--- config.mk ---
export PLATFORM = ihp-sg13g2
export DESIGN_NAME = dac_serializer
export DESIGN_NICKNAME = d
export VERILOG_FILES = /design/src/rtl/dac_pkg.sv /design/src/rtl/sclk_tick.sv /design/src/rtl/dac_serializer.sv
export SDC_FILE = /design/constraint.sdc
export NUM_CORES = 1
export LEC_CHECK = 0
export BUFFER_PORTS_ARGS = -buffer_cell sg13g2_buf_2
export CAP_MARGIN = 20
export CORE_MARGIN = 17
export CORE_UTILIZATION = 51
export CTS_CLUSTER_DIAMETER = 200
export CTS_CLUSTER_SIZE = 6
export DETAILED_ROUTE_END_ITERATION = 6
export PLACE_DENSITY = 0.84
export SETUP_SLACK_MARGIN = 0.05
export SYNTH_ARGS = -nofsm -noshare
export SYNTH_HDL_FRONTEND = slang
export SYNTH_SLANG_ARGS = --single-unit
--- constraint.sdc ---
create_clock -name clk -period 1.2 [get_ports clk]
set_input_delay 0.24 -clock clk [delete_from_list [all_inputs] [get_ports clk]]
set_output_delay 0.24 -clock clk [all_outputs]
set_load 0.01 [all_outputs]
--- src/rtl/dac_pkg.sv ---
// Shared types and constants for the DAC serializer: FSM state encoding and frame geometry.
package dac_pkg;

    localparam int FRAME_BITS = 16;
    localparam int BIT_CNT_W  = 5;
    localparam int DIV_CNT_W  = 8;

    typedef enum logic [1:0] {
        IDLE  = 2'd0,
        SHIFT = 2'd1,
        GAP   = 2'd2
    } state_t;

    function automatic logic [FRAME_BITS-1:0] shift_msb_out(input logic [FRAME_BITS-1:0] frame);
        return {frame[FRAME_BITS-2:0], 1'b0};
    endfunction

endpackage

--- src/rtl/sclk_tick.sv ---
// Serial-clock divider: down-counter that emits a one-cycle tick every CLK_DIV enabled cycles.
module sclk_tick
    import dac_pkg::*;
#(
    parameter int CLK_DIV = 2
) (
    input  logic clk,
    input  logic rst,
    input  logic i_en,
    output logic o_tick
);

    localparam logic [DIV_CNT_W-1:0] RELOAD = DIV_CNT_W'(CLK_DIV - 1);

    logic [DIV_CNT_W-1:0] r_cnt;
    logic                 w_tc;

    assign w_tc = (r_cnt == '0);

    // Held at the reload value while disabled so the first tick lands CLK_DIV cycles after enable.
    always_ff @(posedge clk or posedge rst) begin
        if (rst) begin
            r_cnt <= '0;
        end else if (!i_en || w_tc) begin
            r_cnt <= RELOAD;
        end else begin
            r_cnt <= r_cnt - 1'b1;
        end
    end

    assign o_tick = i_en & w_tc;

endmodule

--- src/rtl/dac_serializer.sv ---
// 16-bit frame serializer for an SPI-style DAC (sync_n/sclk/sdata, MSB first, sampled on sclk fall).
// Build option: define DAC_OFFSET_BINARY_EN to invert the sample MSB at capture (two's complement -> offset binary).
//
// state | meaning
// IDLE  | ready for load, lines parked (sync_n=1, sclk=1, sdata=0)
// SHIFT | frame on the wire, sync_n low, 16 sclk periods
// GAP   | sync_n high for CLK_DIV cycles, done on the last one
module dac_serializer
    import dac_pkg::*;
#(
    parameter int size    = 12,
    parameter int CLK_DIV = 2
) (
    input  logic            clk,
    input  logic            rst,
    input  logic [size-1:0] sample,
    input  logic            load,
    output logic            ready,
    output logic            done,
    output logic            sclk,
    output logic            sync_n,
    output logic            sdata
);

    state_t                 r_state;
    state_t                 w_state_nxt;
    logic [FRAME_BITS-1:0]  r_shift;
    logic [BIT_CNT_W-1:0]   r_bit_cnt;
    logic                   r_sclk;
    logic [FRAME_BITS-1:0]  w_frame;
    logic                   w_div_en;
    logic                   w_tick;
    logic                   w_rise;
    logic                   w_capture;
    logic                   w_ready;
    logic                   w_done;
    logic                   w_sync_n;
    logic                   w_sdata;

    always_comb begin
        w_frame             = '0;
        w_frame[size-1:0]   = sample;
`ifdef DAC_OFFSET_BINARY_EN
        w_frame[size-1]     = ~sample[size-1];
`endif
    end

    assign w_div_en  = (r_state != IDLE);
    assign w_rise    = w_tick & ~r_sclk;
    assign w_capture = (r_state == IDLE) & load;

    sclk_tick #(
        .CLK_DIV (CLK_DIV)
    ) u_sclk_tick (
        .clk    (clk),
        .rst    (rst),
        .i_en   (w_div_en),
        .o_tick (w_tick)
    );

    always_ff @(posedge clk or posedge rst) begin
        if (rst) begin
            r_state <= IDLE;
        end else begin
            r_state <= w_state_nxt;
        end
    end

    always_comb begin
        w_state_nxt = r_state;
        w_ready     = 1'b0;
        w_done      = 1'b0;
        w_sync_n    = 1'b1;
        w_sdata     = 1'b0;
        case (r_state)
            IDLE: begin
                w_ready = 1'b1;
                if (load) begin
                    w_state_nxt = SHIFT;
                end
            end
            SHIFT: begin
                w_sync_n = 1'b0;
                w_sdata  = r_shift[FRAME_BITS-1];
                // The 16th sclk rising edge closes the frame.
                if (w_rise && (r_bit_cnt == BIT_CNT_W'(1))) begin
                    w_state_nxt = GAP;
                end
            end
            GAP: begin
                if (w_tick) begin
                    w_done      = 1'b1;
                    w_state_nxt = IDLE;
                end
            end
            default: begin
                w_state_nxt = IDLE;
            end
        endcase
    end

    always_ff @(posedge clk or posedge rst) begin
        if (rst) begin
            r_shift   <= '0;
            r_bit_cnt <= '0;
            r_sclk    <= 1'b1;
        end else if (w_capture) begin
            r_shift   <= w_frame;
            r_bit_cnt <= BIT_CNT_W'(FRAME_BITS);
            r_sclk    <= 1'b1;
        end else if ((r_state == SHIFT) && w_tick) begin
            r_sclk <= ~r_sclk;
            if (!r_sclk) begin
                r_shift   <= shift_msb_out(r_shift);
                r_bit_cnt <= r_bit_cnt - 1'b1;
            end
        end else if (r_state != SHIFT) begin
            r_sclk <= 1'b1;
        end
    end

    assign ready  = w_ready;
    assign done   = w_done;
    assign sync_n = w_sync_n;
    assign sdata  = w_sdata;
    assign sclk   = r_sclk;

endmodule

==> results of run 1 <==
-- logic make-up (layout without fill, tap and decap cells) --
kind of cell / count (synthesis) / count (layout) / share of synthesized area [%]
AOI/OAI and AO/OA: 16 / 16 / 5.38
xor gates and xnor gates: 6 / 6 / 3.15
buffers and inverters: 12 / 68 / 3.35
DFF: 32 / 32 / 56.7
muxes: 23 / 23 / 15.1
and+or+nand+nor: 45 / 45 / 16.3
-- final timing paths --
path	cells past startpoint	endpoint	slack, ns	start
max	7	r_bit_cnt[4]	-0.11	u_sclk_tick.r_cnt[2]
min	3	r_shift[0]	0.19	sample[0]
min reg2reg	2	r_shift[13]	0.31	r_shift[12]
max in group asynchronous	4	r_shift[12]	0.53	rst
max reg2reg	7	r_bit_cnt[4]	-0.11	u_sclk_tick.r_cnt[2]
min in group asynchronous	2	u_sclk_tick.r_cnt[2]	0.31	rst
-- timing repair --
item | 4_1_cts | 5_1_grt
pin swaps | 8 | 6
resized for setup | 12 | 26
hold endpoints to repair | 0 | 0
endpoints found under the setup margin | 20 | 34
setup buffers | 9 | 4
hold buffers | 0 | 0
-- routing by layer --
metal   global-route usage, %  up-vias
Metal1                      -      610
Metal2                   17.5      542
Metal3                   10.0       49
Metal4                      0        0
Metal5                      0        -
-- cell type report --
type / count / area [um2]
sequential: 32 / 1570
multi-input combinational: 90 / 1170
inverter: 6 / 32.7
clock buffer: 9 / 131
fill: 209 / 1440
timing repair buffer: 53 / 621
-- worst max-delay path, stage by stage (launching register included) --
cell and delay, ns:
sg13g2_dfrbpq_2 0.19, sg13g2_or4_1 0.25, sg13g2_buf_8 0.10, sg13g2_buf_8 0.07, sg13g2_buf_16 0.07, sg13g2_or3_2 0.17, sg13g2_or4_1 0.20, sg13g2_mux2_1 0.14
-- sequential cells by signal, indices dropped and copies added, names as in the netlist --
| signal | flops |
|---|---|
| r_state | 2 |
| r_bit_cnt | 5 |
| r_shift | 16 |
| u_sclk_tick.r_cnt | 8 |
| sclk | 1 |
-- layout by cell type (no fill, tap or decap), drive strengths merged --
cell     n
or3      3
buf     62
inv      6
or2      1
xor2     3
nor3     3
nand3b   4
nor2b    1
a21oi    9
or4      7
o21ai    6
a21o     1
nor4     1
and2     2
mux2    23
dfrbpq  32
nand2   10
xnor2    3
nand2b   5
nor2     8
-- report_power, final --
group / internal (uW) / total [uW] / switching [uW]
registers: 2070 / 2260 / 186
logic: 690 / 1200 / 512
clock network: 274 / 515 / 241
-- metrics by stage --
step                setup slack, ns  hold slack (ns)  total power (uW)  area [um2]  util (%)
floorplan                    0.0556            0.260              2870        2770         -
global placement             0.0324            0.274              3090        3040      61.1
detailed placement          -0.0162            0.292              3170        3040      61.1
CTS                         -0.0784            0.184              3770        3310      66.7
global route                 -0.153            0.187              4160        3530      71.0
finish                       -0.106            0.194              3970        3530      71.0
==> impl_table.tex, run 1 <==
\begin{tabular}{lr}
\hline
Metric & Value \\
\hline
\multicolumn{2}{l}{\textbf{Die}} \\
Height of the chip & 108 um \\
Tapcell Cnt & 0 \\
Area of the core & 4960 um2 \\
Die X & 108 um \\
Effective utilization at floorplan & 55.7\% \\
Ports & 20 \\
Row count & 18 \\
Die Area & 11600 um2 \\
\multicolumn{2}{l}{\textbf{Timing}} \\
Unrepaired setup endpoints after global routing & true \\
Max-slew violations & 0 \\
Accumulated negative setup slack & -0.805 ns \\
Setup WS post-layout & -0.106 ns \\
Final Hold Violating Endpoints & 0 \\
Maximum achievable frequency & 766 MHz \\
Final cycle utilization of the critical path & 109\% \\
Slew of the pin with the lowest slew margin & 0.243 ns \\
Slew margin rel. & 90.3\% \\
Clock skew & 0.00628 ns \\
Pins over their fanout limit & 0 \\
Post-layout minimum cycle time & 1.31 ns \\
Number of endpoints failing setup at the final stage & 19 \\
\multicolumn{2}{l}{\textbf{Route}} \\
Residual antenna-violating net count after detailed routing & 0 \\
Via-per-instance ratio & 6.32 \\
Routed wire length on Metal3 & 2.14 mm \\
Routed Metal2 length & 2.96 mm \\
Sum of routed wire length over all layers & 5.35 mm \\
Highest metal layer with signal wires & Metal4 \\
Initial drt markers & 71 \\
Remaining routing DRC violations & 0 \\
Metal4 wire len & 251 um \\
Via count of the routed design & 1201 \\
Post-detailed-route wirelength per cell & 28.1 um \\
Detailed-router iteration count before antenna repair & 4 \\
\multicolumn{2}{l}{\textbf{Power and ir drop}} \\
Cell Pwr Density & 1130 nW/um2 \\
Worst IR drop on VDD & 8310 uV \\
Static leakage & 0.119 uW \\
\multicolumn{2}{l}{\textbf{Yosys}} \\
Count leader, synth & sg13g2\_dfrbpq\_1 \\
Register area share after synthesis & 56.7\% \\
Leading cell types by count after synthesis & sg13g2\_dfrbpq\_1 (32), sg13g2\_mux2\_1 (23), sg13g2\_nand2\_1 (10), sg13g2\_a21oi\_1 (9), sg13g2\_nor2\_1 (8) \\
Top area cells in the synthesized netlist & sg13g2\_dfrbpq\_1 (57\%), sg13g2\_mux2\_1 (15\%), sg13g2\_or4\_1 (3.7\%) \\
Area share of the leading cell type in the synthesized netlist & 56.7\% \\
Cell accounting for the most synthesized area & sg13g2\_dfrbpq\_1 \\
Cell count after synthesis & 134 \\
Cell area after synthesis & 2770 um2 \\
Mapped Nets & 149 \\
Synth Area per Inst & 20.6 um2 \\
Most used flip-flop cell after synthesis & sg13g2\_dfrbpq\_1 \\
Post-synth cell types & 24 \\
Count of yosys warnings during synthesis & 1 \\
\#FFs+latches synth & 32 \\
\multicolumn{2}{l}{\textbf{GRT}} \\
Global-route wire length before repair & 8.02 mm \\
Remaining global-route overflow & 0 \\
GR Util All Layers & 6.65\% \\
Vias in the first global route & 1235 \\
Antenna violations before repair & 0 \\
Pin count of the biggest net entering global routing & 9 \\
\multicolumn{2}{l}{\textbf{Placement}} \\
Weighted congestion reported at the end of routability-driven placement & 0.474 \\
Number of cells after detailed placement & 168 \\
HPWL after detailed placement & 3.58 mm \\
Quantity of I/O buffers inserted on ports & 19 \\
\multicolumn{2}{l}{\textbf{Critical path}} \\
Start-to-end type of the worst setup path & flop to flop \\
Type of destination of the critical path & flop \\
Crit path max fanout & 6 \\
Required time at the worst-slack endpoint & 1.30 ns \\
Critical path arrival & 1.40 ns \\
Kind of start point of the critical path & flop \\
\multicolumn{2}{l}{\textbf{Flow run}} \\
Reported max-cap violation count & 0 \\
\multicolumn{2}{l}{\textbf{Cells and area}} \\
Number of nets at the end of the flow & 207 \\
Area growth from synthesis to layout & 27.5\% \\
Filler-free cell count of the finished design & 190 \\
Share of layout cells above drive strength 1 & 32.6\% \\
Antenna fix cells & 0 \\
\multicolumn{2}{l}{\textbf{Status}} \\
Status & finished, violations left \\
Failing checks & setup timing \\
\multicolumn{2}{l}{\textbf{Clock tree}} \\
Clock Pin Slew Worst Setup and Hold Paths & 0.04 ns \\
H-Tree Depth & 3 \\
Clock latency reported for the late side of the worst-skew pair & 0.22 ns \\
Number of clock sinks seen by CTS & 32 \\
Root buffer selected by CTS & sg13g2\_buf\_4 \\
Cts bufs inserted & 9 \\
Worst-case clock buffer depth & 2 \\
Clock tree from TritonCTS & done \\
\multicolumn{2}{l}{\textbf{Min path}} \\
Worst min-delay path category & primary input to flop \\
\hline
\end{tabular}
Note: power is estimated with default switching activity, not from simulation.
==> run 2: changes to the inputs <==
REMOVE_ABC_BUFFERS = 1   (was not set)
SETUP_SLACK_MARGIN = not set   (was 0.05)
SYNTH_HIERARCHICAL = 1   (was not set)
==> run 2 against run 1 <==
  * The run still ends with setup timing unresolved
  * Via count is 2.0% lower
  * Flip-flop and latch count stayed put
  * Clock power is 2% higher
  * First-iteration DRC count is 24% lower
  * Critical path depth is 1 higher
  * Routed wire length is 11% lower
  * Largest power group unchanged
==> impl_table.tex, run 2 <==
\begin{tabular}{lr}
\hline
Metric & Value \\
\hline
\multicolumn{2}{l}{\textbf{Critical path}} \\
Reg-to-reg setup timing slack & -0.17 ns (-0.06 ns) \\
Start-to-end type of the worst setup path & flop to flop \\
Number of gates on the worst path with buffers counted & 8 (+1) \\
Critical path destination & r\_shift[3] \\
Most frequent cell on the critical path & sg13g2\_mux2\_1 \\
Crit path max-delay family & simple AND/OR/NAND/NOR gates \\
Crit path max fanout & 6 (unchanged) \\
Slowest CP cell & sg13g2\_or4\_1 \\
Count of buffering cells on the critical path with inverters included & 2 (-1) \\
Worst r2r path cells & 8 (+1) \\
Kind of start point of the critical path & flop \\
Type of destination of the critical path & flop \\
Maximum cell stage delay along the critical path & 0.24 ns (about the same) \\
Start point of the critical path & u\_sclk\_tick/r\_cnt[5] \\
Critical path arrival & 1.47 ns (+0.07 ns) \\
Required time at the worst-slack endpoint & 1.30 ns (about the same) \\
Reg-to-Reg End & r\_shift[3] \\
Cell chain of the critical path & or4\_1 -> nor3\_2 -> nand3b\_1 -> buf\_1 -> nor2\_2 -> buf\_8 -> mux2\_1 -> mux2\_1 \\
Source of the worst register-to-register timing path & u\_sclk\_tick/r\_cnt[5] \\
\multicolumn{2}{l}{\textbf{Yosys}} \\
Most used flip-flop cell after synthesis & sg13g2\_dfrbpq\_1 \\
Top area cells in the synthesized netlist & sg13g2\_dfrbpq\_1 (55\%), sg13g2\_mux2\_1 (10\%), sg13g2\_mux2\_2 (3.5\%) \\
\#FFs+latches synth & 32 (unchanged) \\
Area fraction in compound gates after synthesis & 5.49\% (+0.11 points) \\
Count leader, synth & sg13g2\_dfrbpq\_1 \\
Post-synth cell types & 31 (+29\%) \\
Area share of the leading cell type in the synthesized netlist & 55.1\% (-1.6 points) \\
Register area share after synthesis & 55.1\% (-1.6 points) \\
Cell accounting for the most synthesized area & sg13g2\_dfrbpq\_1 \\
Count of yosys warnings during synthesis & 4 (+3) \\
Area share of xor/xnor cells in the synthesized design & 3.06\% (-0.086 points) \\
Post-synthesis simple-gate area fraction & 16.6\% (+0.25 points) \\
Dominant combinational cell family by area after synthesis & simple AND/OR/NAND/NOR gates \\
Cell area after synthesis & 2840 um2 (+2.8\%) \\
Cell count after synthesis & 144 (+7.5\%) \\
Synth Area per Inst & 19.7 um2 (-4.3\%) \\
Leading cell types by count after synthesis & sg13g2\_dfrbpq\_1 (32), sg13g2\_mux2\_1 (16), sg13g2\_nor2\_1 (12), sg13g2\_nand2\_1 (11) \\
Multiplexer area fraction after synthesis & 13.7\% (-1.4 points) \\
\multicolumn{2}{l}{\textbf{Route}} \\
Metal4 wire len & 203 um (-19\%) \\
Via count of the routed design & 1177 (-2.0\%) \\
Sum of routed wire length over all layers & 4.75 mm (-11\%) \\
Routed wire length on Metal3 & 1.66 mm (-22\%) \\
Post-detailed-route wirelength per cell & 24.1 um (-14\%) \\
Residual antenna-violating net count after detailed routing & 0 (unchanged) \\
Detailed-router iteration count before antenna repair & 4 (unchanged) \\
Via-per-instance ratio & 5.97 (-5.5\%) \\
Remaining routing DRC violations & 0 (unchanged) \\
Routed Metal2 length & 2.88 mm (-2.5\%) \\
Initial drt markers & 54 (-24\%) \\
\multicolumn{2}{l}{\textbf{Die}} \\
Ports & 20 (unchanged) \\
Row count & 19 (+1) \\
Die X & 109 um (+0.96\%) \\
Height of the chip & 109 um (+0.96\%) \\
Die Area & 11800 um2 (+1.9\%) \\
Area of the core & 5310 um2 (+6.9\%) \\
Effective utilization at floorplan & 53.6\% (-2.1 points) \\
Tapcell Cnt & 0 (unchanged) \\
\multicolumn{2}{l}{\textbf{Cells and area}} \\
Register with the most flip-flops & r\_shift \\
Area growth from synthesis to layout & 20.4\% \\
Most frequent cells in the layout & sg13g2\_dfrbpq\_1 (30), sg13g2\_buf\_1 (23), sg13g2\_buf\_2 (22) \\
Filler-free cell count of the finished design & 197 (+3.7\%) \\
Antenna fix cells & 0 (unchanged) \\
Most common library cell in the layout ignoring fill and taps & sg13g2\_dfrbpq\_1 \\
Share of layout cells above drive strength 1 & 28.9\% (-3.7 points) \\
Max reg flops & 16 (unchanged) \\
Top flop regs & r\_shift: 16 flops, u\_sclk\_tick/r\_cnt: 8 flops, r\_bit\_cnt: 5 flops \\
Number of nets at the end of the flow & 214 (+3.4\%) \\
\multicolumn{2}{l}{\textbf{Timing}} \\
Post-layout minimum cycle time & 1.37 ns (+0.0620 ns) \\
Final cycle utilization of the critical path & 114\% (+5.2 points) \\
Maximum achievable frequency & 731 MHz (-4.5\%) \\
Pins over their fanout limit & 0 (unchanged) \\
Slew margin rel. & 89.1\% (-1.2 points) \\
Final worst hold slack & 0.202 ns (+0.00820 ns) \\
Final Hold Violating Endpoints & 0 (unchanged) \\
Clock skew & 0.00621 ns (-0.0000676 ns) \\
Slew of the pin with the lowest slew margin & 0.272 ns (+0.0292 ns) \\
Setup WS post-layout & -0.168 ns (-0.0620 ns) \\
Unrepaired setup endpoints after global routing & true \\
Number of endpoints failing setup at the final stage & 21 (+2) \\
Max-slew violations & 0 (unchanged) \\
\multicolumn{2}{l}{\textbf{Placement}} \\
Weighted congestion reported at the end of routability-driven placement & 0.483 (+2.0\%) \\
Quantity of I/O buffers inserted on ports & 19 (unchanged) \\
HPWL after detailed placement & 3.43 mm (-4.4\%) \\
Number of cells after detailed placement & 183 (+8.9\%) \\
\multicolumn{2}{l}{\textbf{GRT}} \\
Global-route wire length before repair & 7.77 mm (-3.1\%) \\
Antenna violations before repair & 0 (unchanged) \\
GR Util All Layers & 6.07\% (-0.58 points) \\
Vias in the first global route & 1195 (-3.2\%) \\
Remaining global-route overflow & 0 (unchanged) \\
Pin count of the biggest net entering global routing & 9 (unchanged) \\
\multicolumn{2}{l}{\textbf{Clock tree}} \\
Clock latency reported for the late side of the worst-skew pair & 0.22 ns (about the same) \\
Cts-stage hold buffer count & 0 (unchanged) \\
Worst-case clock buffer depth & 2 (unchanged) \\
Number of clock sinks seen by CTS & 32 (unchanged) \\
Root buffer selected by CTS & sg13g2\_buf\_4 \\
Clock tree from TritonCTS & done \\
H-Tree Depth & 3 (unchanged) \\
Cts bufs inserted & 9 (unchanged) \\
Clock Pin Slew Worst Setup and Hold Paths & 0.04 ns (about the same) \\
\multicolumn{2}{l}{\textbf{Min path}} \\
Startpoint of the worst hold path & sample[0] \\
Worst min-delay path category & primary input to flop \\
\multicolumn{2}{l}{\textbf{Flow run}} \\
Reported max-cap violation count & 0 (unchanged) \\
\multicolumn{2}{l}{\textbf{Power and ir drop}} \\
Static leakage & 0.142 uW (+20\%) \\
Worst IR drop on VDD & 5670 uV (-32\%) \\
Cell Pwr Density & 983 nW/um2 (-13\%) \\
\multicolumn{2}{l}{\textbf{Status}} \\
Failing checks & setup timing \\
Status & finished, violations left \\
\hline
\end{tabular}
## run 2: cell types whose count changed after synthesis, moves of 4 or more
| cell | before | now |
|---|---|---|
| sg13g2_mux2_1 | 23 | 16 |
| sg13g2_mux2_2 | 0 | 5 |
| sg13g2_or2_1 | 0 | 4 |
| sg13g2_nor2_1 | 8 | 12 |
## run 2: logic make-up (layout without fill, tap and decap cells)
logic type / count (synthesis) / count (layout)
AO/OA/AOI/OAI: 17 / 17
XOR/XNOR: 6 / 6
buffers and inverters: 16 / 69
flip-flops: 32 / 32
multiplexers: 21 / 21
AND/OR/NAND/NOR: 52 / 52
## run 2: final cells by class
| type | count | area (um2) |
|---|---|---|
| Clock buffer | 9 | 131 |
| Fill cell | 251 | 1890 |
| Inverter | 10 | 56.2 |
| Multi-Input combinational cell | 96 | 1170 |
| Sequential cell | 32 | 1570 |
| Timing Repair Buffer | 50 | 497 |
## run 2: worst register-to-register path: stages, from the launching register on
cell and delay, ns:
sg13g2_dfrbpq_2 0.19, sg13g2_or4_1 0.24, sg13g2_nor3_2 0.13, sg13g2_nand3b_1 0.15, sg13g2_buf_1 0.10, sg13g2_nor2_2 0.06
sg13g2_buf_8 0.10, sg13g2_mux2_1 0.16, sg13g2_mux2_1 0.11
## run 2: worst min-delay path by stage
stage,endpoint,slack (ns),cells past startpoint
after detailed placement,r_shift[15],0.28,2
after global routing,r_shift[0],0.19,3
final,r_shift[0],0.20,3
after floorplan,r_bit_cnt[4],0.26,1
after CTS,r_shift[0],0.20,3
after global placement,r_bit_cnt[4],0.28,1
## run 2: where the power goes
part | switching [uW] | internal (uW)
sequential | 151 | 1980
clock | 250 | 274
combinational | 321 | 393
total | 721 | 2640
## run 2: stage by stage
step | instance area (um2) | setup WS, ns | util (%) | power [uW] | TNS (ns)
floorplan | 2730 | -0.465 | - | 2540 | -7.62
global placement | 3110 | -0.101 | 58.6 | 2710 | -1.39
detailed placement | 3110 | -0.149 | 58.6 | 2770 | -2.38
CTS | 3420 | -0.106 | 64.4 | 3350 | -1.29
global route | 3420 | -0.243 | 64.5 | 3530 | -4.12
finish | 3420 | -0.168 | 64.5 | 3370 | -2.44
## run 2: metal layers
metal   vias to the layer above  GRT usage (%)  share of wire (%)
Metal5                        -              0                  0
Metal4                        0          0.445                4.3
Metal3                       33           7.01                 35
Metal2                      516           18.5                 61
Metal1                      628              -                  -
## run 2: timing repair
| item | 4_1_cts | 5_1_grt |
|---|---|---|
| pin swaps | 5 | 11 |
| setup buffers | 4 | 3 |
| setup endpoints to repair | 22 | 22 |
| resized for setup | 16 | 6 |
==> run 3: changes to the inputs <==
CORE_MARGIN = 24   (was 17)
==> run 3 against run 2 <==
  * Largest cell class unchanged
  * Combinational power is 4.1% lower
  * Via count is 1.1% higher
  * Highest routed layer unchanged
  * Hold slack better by 0.0027 ns
  * Register-to-register slack better by 0.04 ns
  * First-iteration DRC count is 35% higher
  * Clock skew is 0.0019 ns lower
  * Non-clock buffer count stayed put
  * Clock power is 4% lower
  * Count of clock-buffer cells in the layout stayed put
  * The flow still finishes with violations (setup timing)
  * Maximum frequency is 2.7% higher
  * Worst setup slack better by 0.036 ns
  * Sequential share of layout area is 0.16 points higher
==> impl_table.tex, run 3 (synthesis results as in run 2) <==
\begin{tabular}{lr}
\hline
Metric & Value \\
\hline
\multicolumn{2}{l}{\textbf{Status}} \\
Status & finished, violations left \\
Failing checks & setup timing \\
\multicolumn{2}{l}{\textbf{Die}} \\
Area of the core & 5340 um2 (+0.65\%) \\
Effective utilization at floorplan & 53.2\% (-0.35 points) \\
Die X & 123 um (+13\%) \\
Row count & 19 (unchanged) \\
Ports & 20 (unchanged) \\
Height of the chip & 123 um (+13\%) \\
Die Area & 15000 um2 (+27\%) \\
Tapcell Cnt & 0 (unchanged) \\
\multicolumn{2}{l}{\textbf{Timing}} \\
Slew of the pin with the lowest slew margin & 0.239 ns (-0.0336 ns) \\
Number of endpoints failing setup at the final stage & 21 (unchanged) \\
Maximum achievable frequency & 751 MHz (+2.7\%) \\
Final cycle utilization of the critical path & 111\% (-3.0 points) \\
Post-layout minimum cycle time & 1.33 ns (-0.0359 ns) \\
Final Hold Violating Endpoints & 0 (unchanged) \\
Setup WS post-layout & -0.132 ns (+0.0359 ns) \\
Unrepaired setup endpoints after global routing & true \\
Max-slew violations & 0 (unchanged) \\
Slew margin rel. & 90.5\% (+1.3 points) \\
Clock skew & 0.00427 ns (-0.00194 ns) \\
Pins over their fanout limit & 0 (unchanged) \\
\multicolumn{2}{l}{\textbf{Critical path}} \\
Required time at the worst-slack endpoint & 1.30 ns (about the same) \\
Type of destination of the critical path & flop \\
Crit path max fanout & 6 (unchanged) \\
Kind of start point of the critical path & flop \\
Slowest CP cell & sg13g2\_or4\_1 \\
Most frequent cell on the critical path & sg13g2\_mux2\_1 \\
Maximum cell stage delay along the critical path & 0.23 ns (about the same) \\
Critical path arrival & 1.43 ns (-0.04 ns) \\
Start-to-end type of the worst setup path & flop to flop \\
Cell chain of the critical path & or4\_1 -> nor3\_2 -> nand3b\_1 -> buf\_2 -> nor2\_2 -> buf\_8 -> mux2\_1 -> mux2\_1 \\
\multicolumn{2}{l}{\textbf{GRT}} \\
Global-route wire length before repair & 7.62 mm (-1.9\%) \\
GR Util All Layers & 4.57\% (-1.5 points) \\
Vias in the first global route & 1243 (+4.0\%) \\
Antenna violations before repair & 0 (unchanged) \\
Remaining global-route overflow & 0 (unchanged) \\
Pin count of the biggest net entering global routing & 9 (unchanged) \\
\multicolumn{2}{l}{\textbf{Cells and area}} \\
Register with the most flip-flops & r\_shift \\
Max reg flops & 16 (unchanged) \\
Most common library cell in the layout ignoring fill and taps & sg13g2\_dfrbpq\_1 \\
Most frequent cells in the layout & sg13g2\_dfrbpq\_1 (32), sg13g2\_buf\_2 (23), sg13g2\_buf\_1 (21) \\
Share of layout cells above drive strength 1 & 27.4\% (-1.5 points) \\
Area growth from synthesis to layout & 19.7\% \\
Top flop regs & r\_shift: 16 flops, u\_sclk\_tick/r\_cnt: 8 flops, r\_bit\_cnt: 5 flops \\
Number of nets at the end of the flow & 214 (unchanged) \\
Final core occ & 63.7\% (-0.79 points) \\
Antenna fix cells & 0 (unchanged) \\
\multicolumn{2}{l}{\textbf{Min path}} \\
Worst min-delay path category & primary input to flop \\
\multicolumn{2}{l}{\textbf{Placement}} \\
Weighted congestion reported at the end of routability-driven placement & 0.460 (-4.7\%) \\
HPWL after detailed placement & 3.68 mm (+7.3\%) \\
Quantity of I/O buffers inserted on ports & 19 (unchanged) \\
\multicolumn{2}{l}{\textbf{Power and ir drop}} \\
Cell Pwr Density & 975 nW/um2 (-0.79\%) \\
Sequential share of power & 64.2\% (+1.0 points) \\
Clock share of power & 15.2\% (-0.4 points) \\
Cell-internal power & 2630 uW (-0.53\%) \\
Combinational share of power & 20.6\% (-0.6 points) \\
Static leakage & 0.148 uW (+3.6\%) \\
Worst IR drop on VDD & 8070 uV (+42\%) \\
PnR Total Power & 3320 uW (-1.4\%) \\
Total net switching power & 690 uW (-4.4\%) \\
Switching Fraction & 20.8\% (-0.66 points) \\
\multicolumn{2}{l}{\textbf{Clock tree}} \\
H-Tree Depth & 3 (unchanged) \\
Root buffer selected by CTS & sg13g2\_buf\_4 \\
Cts bufs inserted & 9 (unchanged) \\
Clock tree from TritonCTS & done \\
Worst-case clock buffer depth & 2 (unchanged) \\
Number of clock sinks seen by CTS & 32 (unchanged) \\
Clock latency reported for the late side of the worst-skew pair & 0.21 ns (about the same) \\
Cts-stage hold buffer count & 0 (unchanged) \\
Clock Pin Slew Worst Setup and Hold Paths & 0.04 ns (about the same) \\
\multicolumn{2}{l}{\textbf{Route}} \\
Via count of the routed design & 1190 (+1.1\%) \\
Sum of routed wire length over all layers & 4.88 mm (+2.6\%) \\
Via-per-instance ratio & 6.04 (+1.1\%) \\
Residual antenna-violating net count after detailed routing & 0 (unchanged) \\
Detailed-router iteration count before antenna repair & 6 (+2) \\
Initial drt markers & 73 (+35\%) \\
Remaining routing DRC violations & 0 (unchanged) \\
Post-detailed-route wirelength per cell & 24.7 um (+2.6\%) \\
\multicolumn{2}{l}{\textbf{Flow run}} \\
Reported max-cap violation count & 0 (unchanged) \\
\hline
\end{tabular}
-- run 3: changes by cell type in the layout (fill, tap and decap cells not counted), moves of 2 or more --
cell | before | now
sg13g2_buf_1 | 23 | 21
sg13g2_buf_8 | 3 | 5
sg13g2_dfrbpq_1 | 30 | 32
sg13g2_dfrbpq_2 | 2 | 0
sg13g2_nand2_1 | 8 | 10
sg13g2_nand2_2 | 4 | 2
-- run 3: layer usage --
metal	wire length (um)	part of all wire, %	GRT usage [%]
Metal3	1890	39	6.61
Metal2	2880	59	12.3
Metal5	0	0	0
Metal4	99	2.0	0
-- run 3: worst paths after layout --
check,start,to,slack (ns),cells past startpoint
max,u_sclk_tick/r_cnt[2],r_shift[5],-0.13,8
min,sample[0],r_shift[0],0.20,3
max reg2reg,u_sclk_tick/r_cnt[2],r_shift[5],-0.13,8
min reg2reg,r_shift[14],r_shift[14],0.30,2
max in group asynchronous,rst,r_shift[11],0.63,3
min in group asynchronous,rst,sclk,0.35,2
-- run 3: worst max-delay path, delay by kind of cell (launching register included) --
family / cells / cell delay [ns]
buffers and inverters: 2 / 0.20
DFF: 1 / 0.18
muxes: 2 / 0.28
and+or+nand+nor: 4 / 0.55
-- run 3: power by group through the flow --
stage	Sequential, uW	Combinational [uW]	Clock (uW)
after floorplan	2110	438	0
after global placement	2120	591	0
after detailed placement	2140	633	0
after CTS	2130	659	519
after global routing	2160	757	569
final	2130	685	505
-- run 3: area by class of cell --
type,instances,area (um2)
inverters,10,56.2
fillers,248,1940
clock buffers,9,131
multi-input cells,96,1160
repair buffers,50,494
flip-flops and latches,32,1570
-- run 3: through the flow --
step | setup slack (ns) | hold slack, ns | cells | setup TNS (ns) | instance area, um2
global route | -0.200 | 0.190 | 197 | -3.55 | 3400
global placement | -0.123 | 0.272 | 182 | -1.57 | 3110
CTS | -0.152 | 0.200 | 197 | -1.80 | 3310
floorplan | -0.465 | 0.261 | 138 | -7.62 | 2730
finish | -0.132 | 0.204 | 197 | -2.00 | 3400
detailed placement | -0.193 | 0.289 | 182 | -2.14 | 3110
-- run 3: timing repair --
action                                  4_1_cts  5_1_grt
resized for setup                             6       12
setup buffers                                 6        3
pin swaps                                     6        9
cloned                                        0        0
endpoints found under the hold margin         0        0
endpoints found under the setup margin       20       24
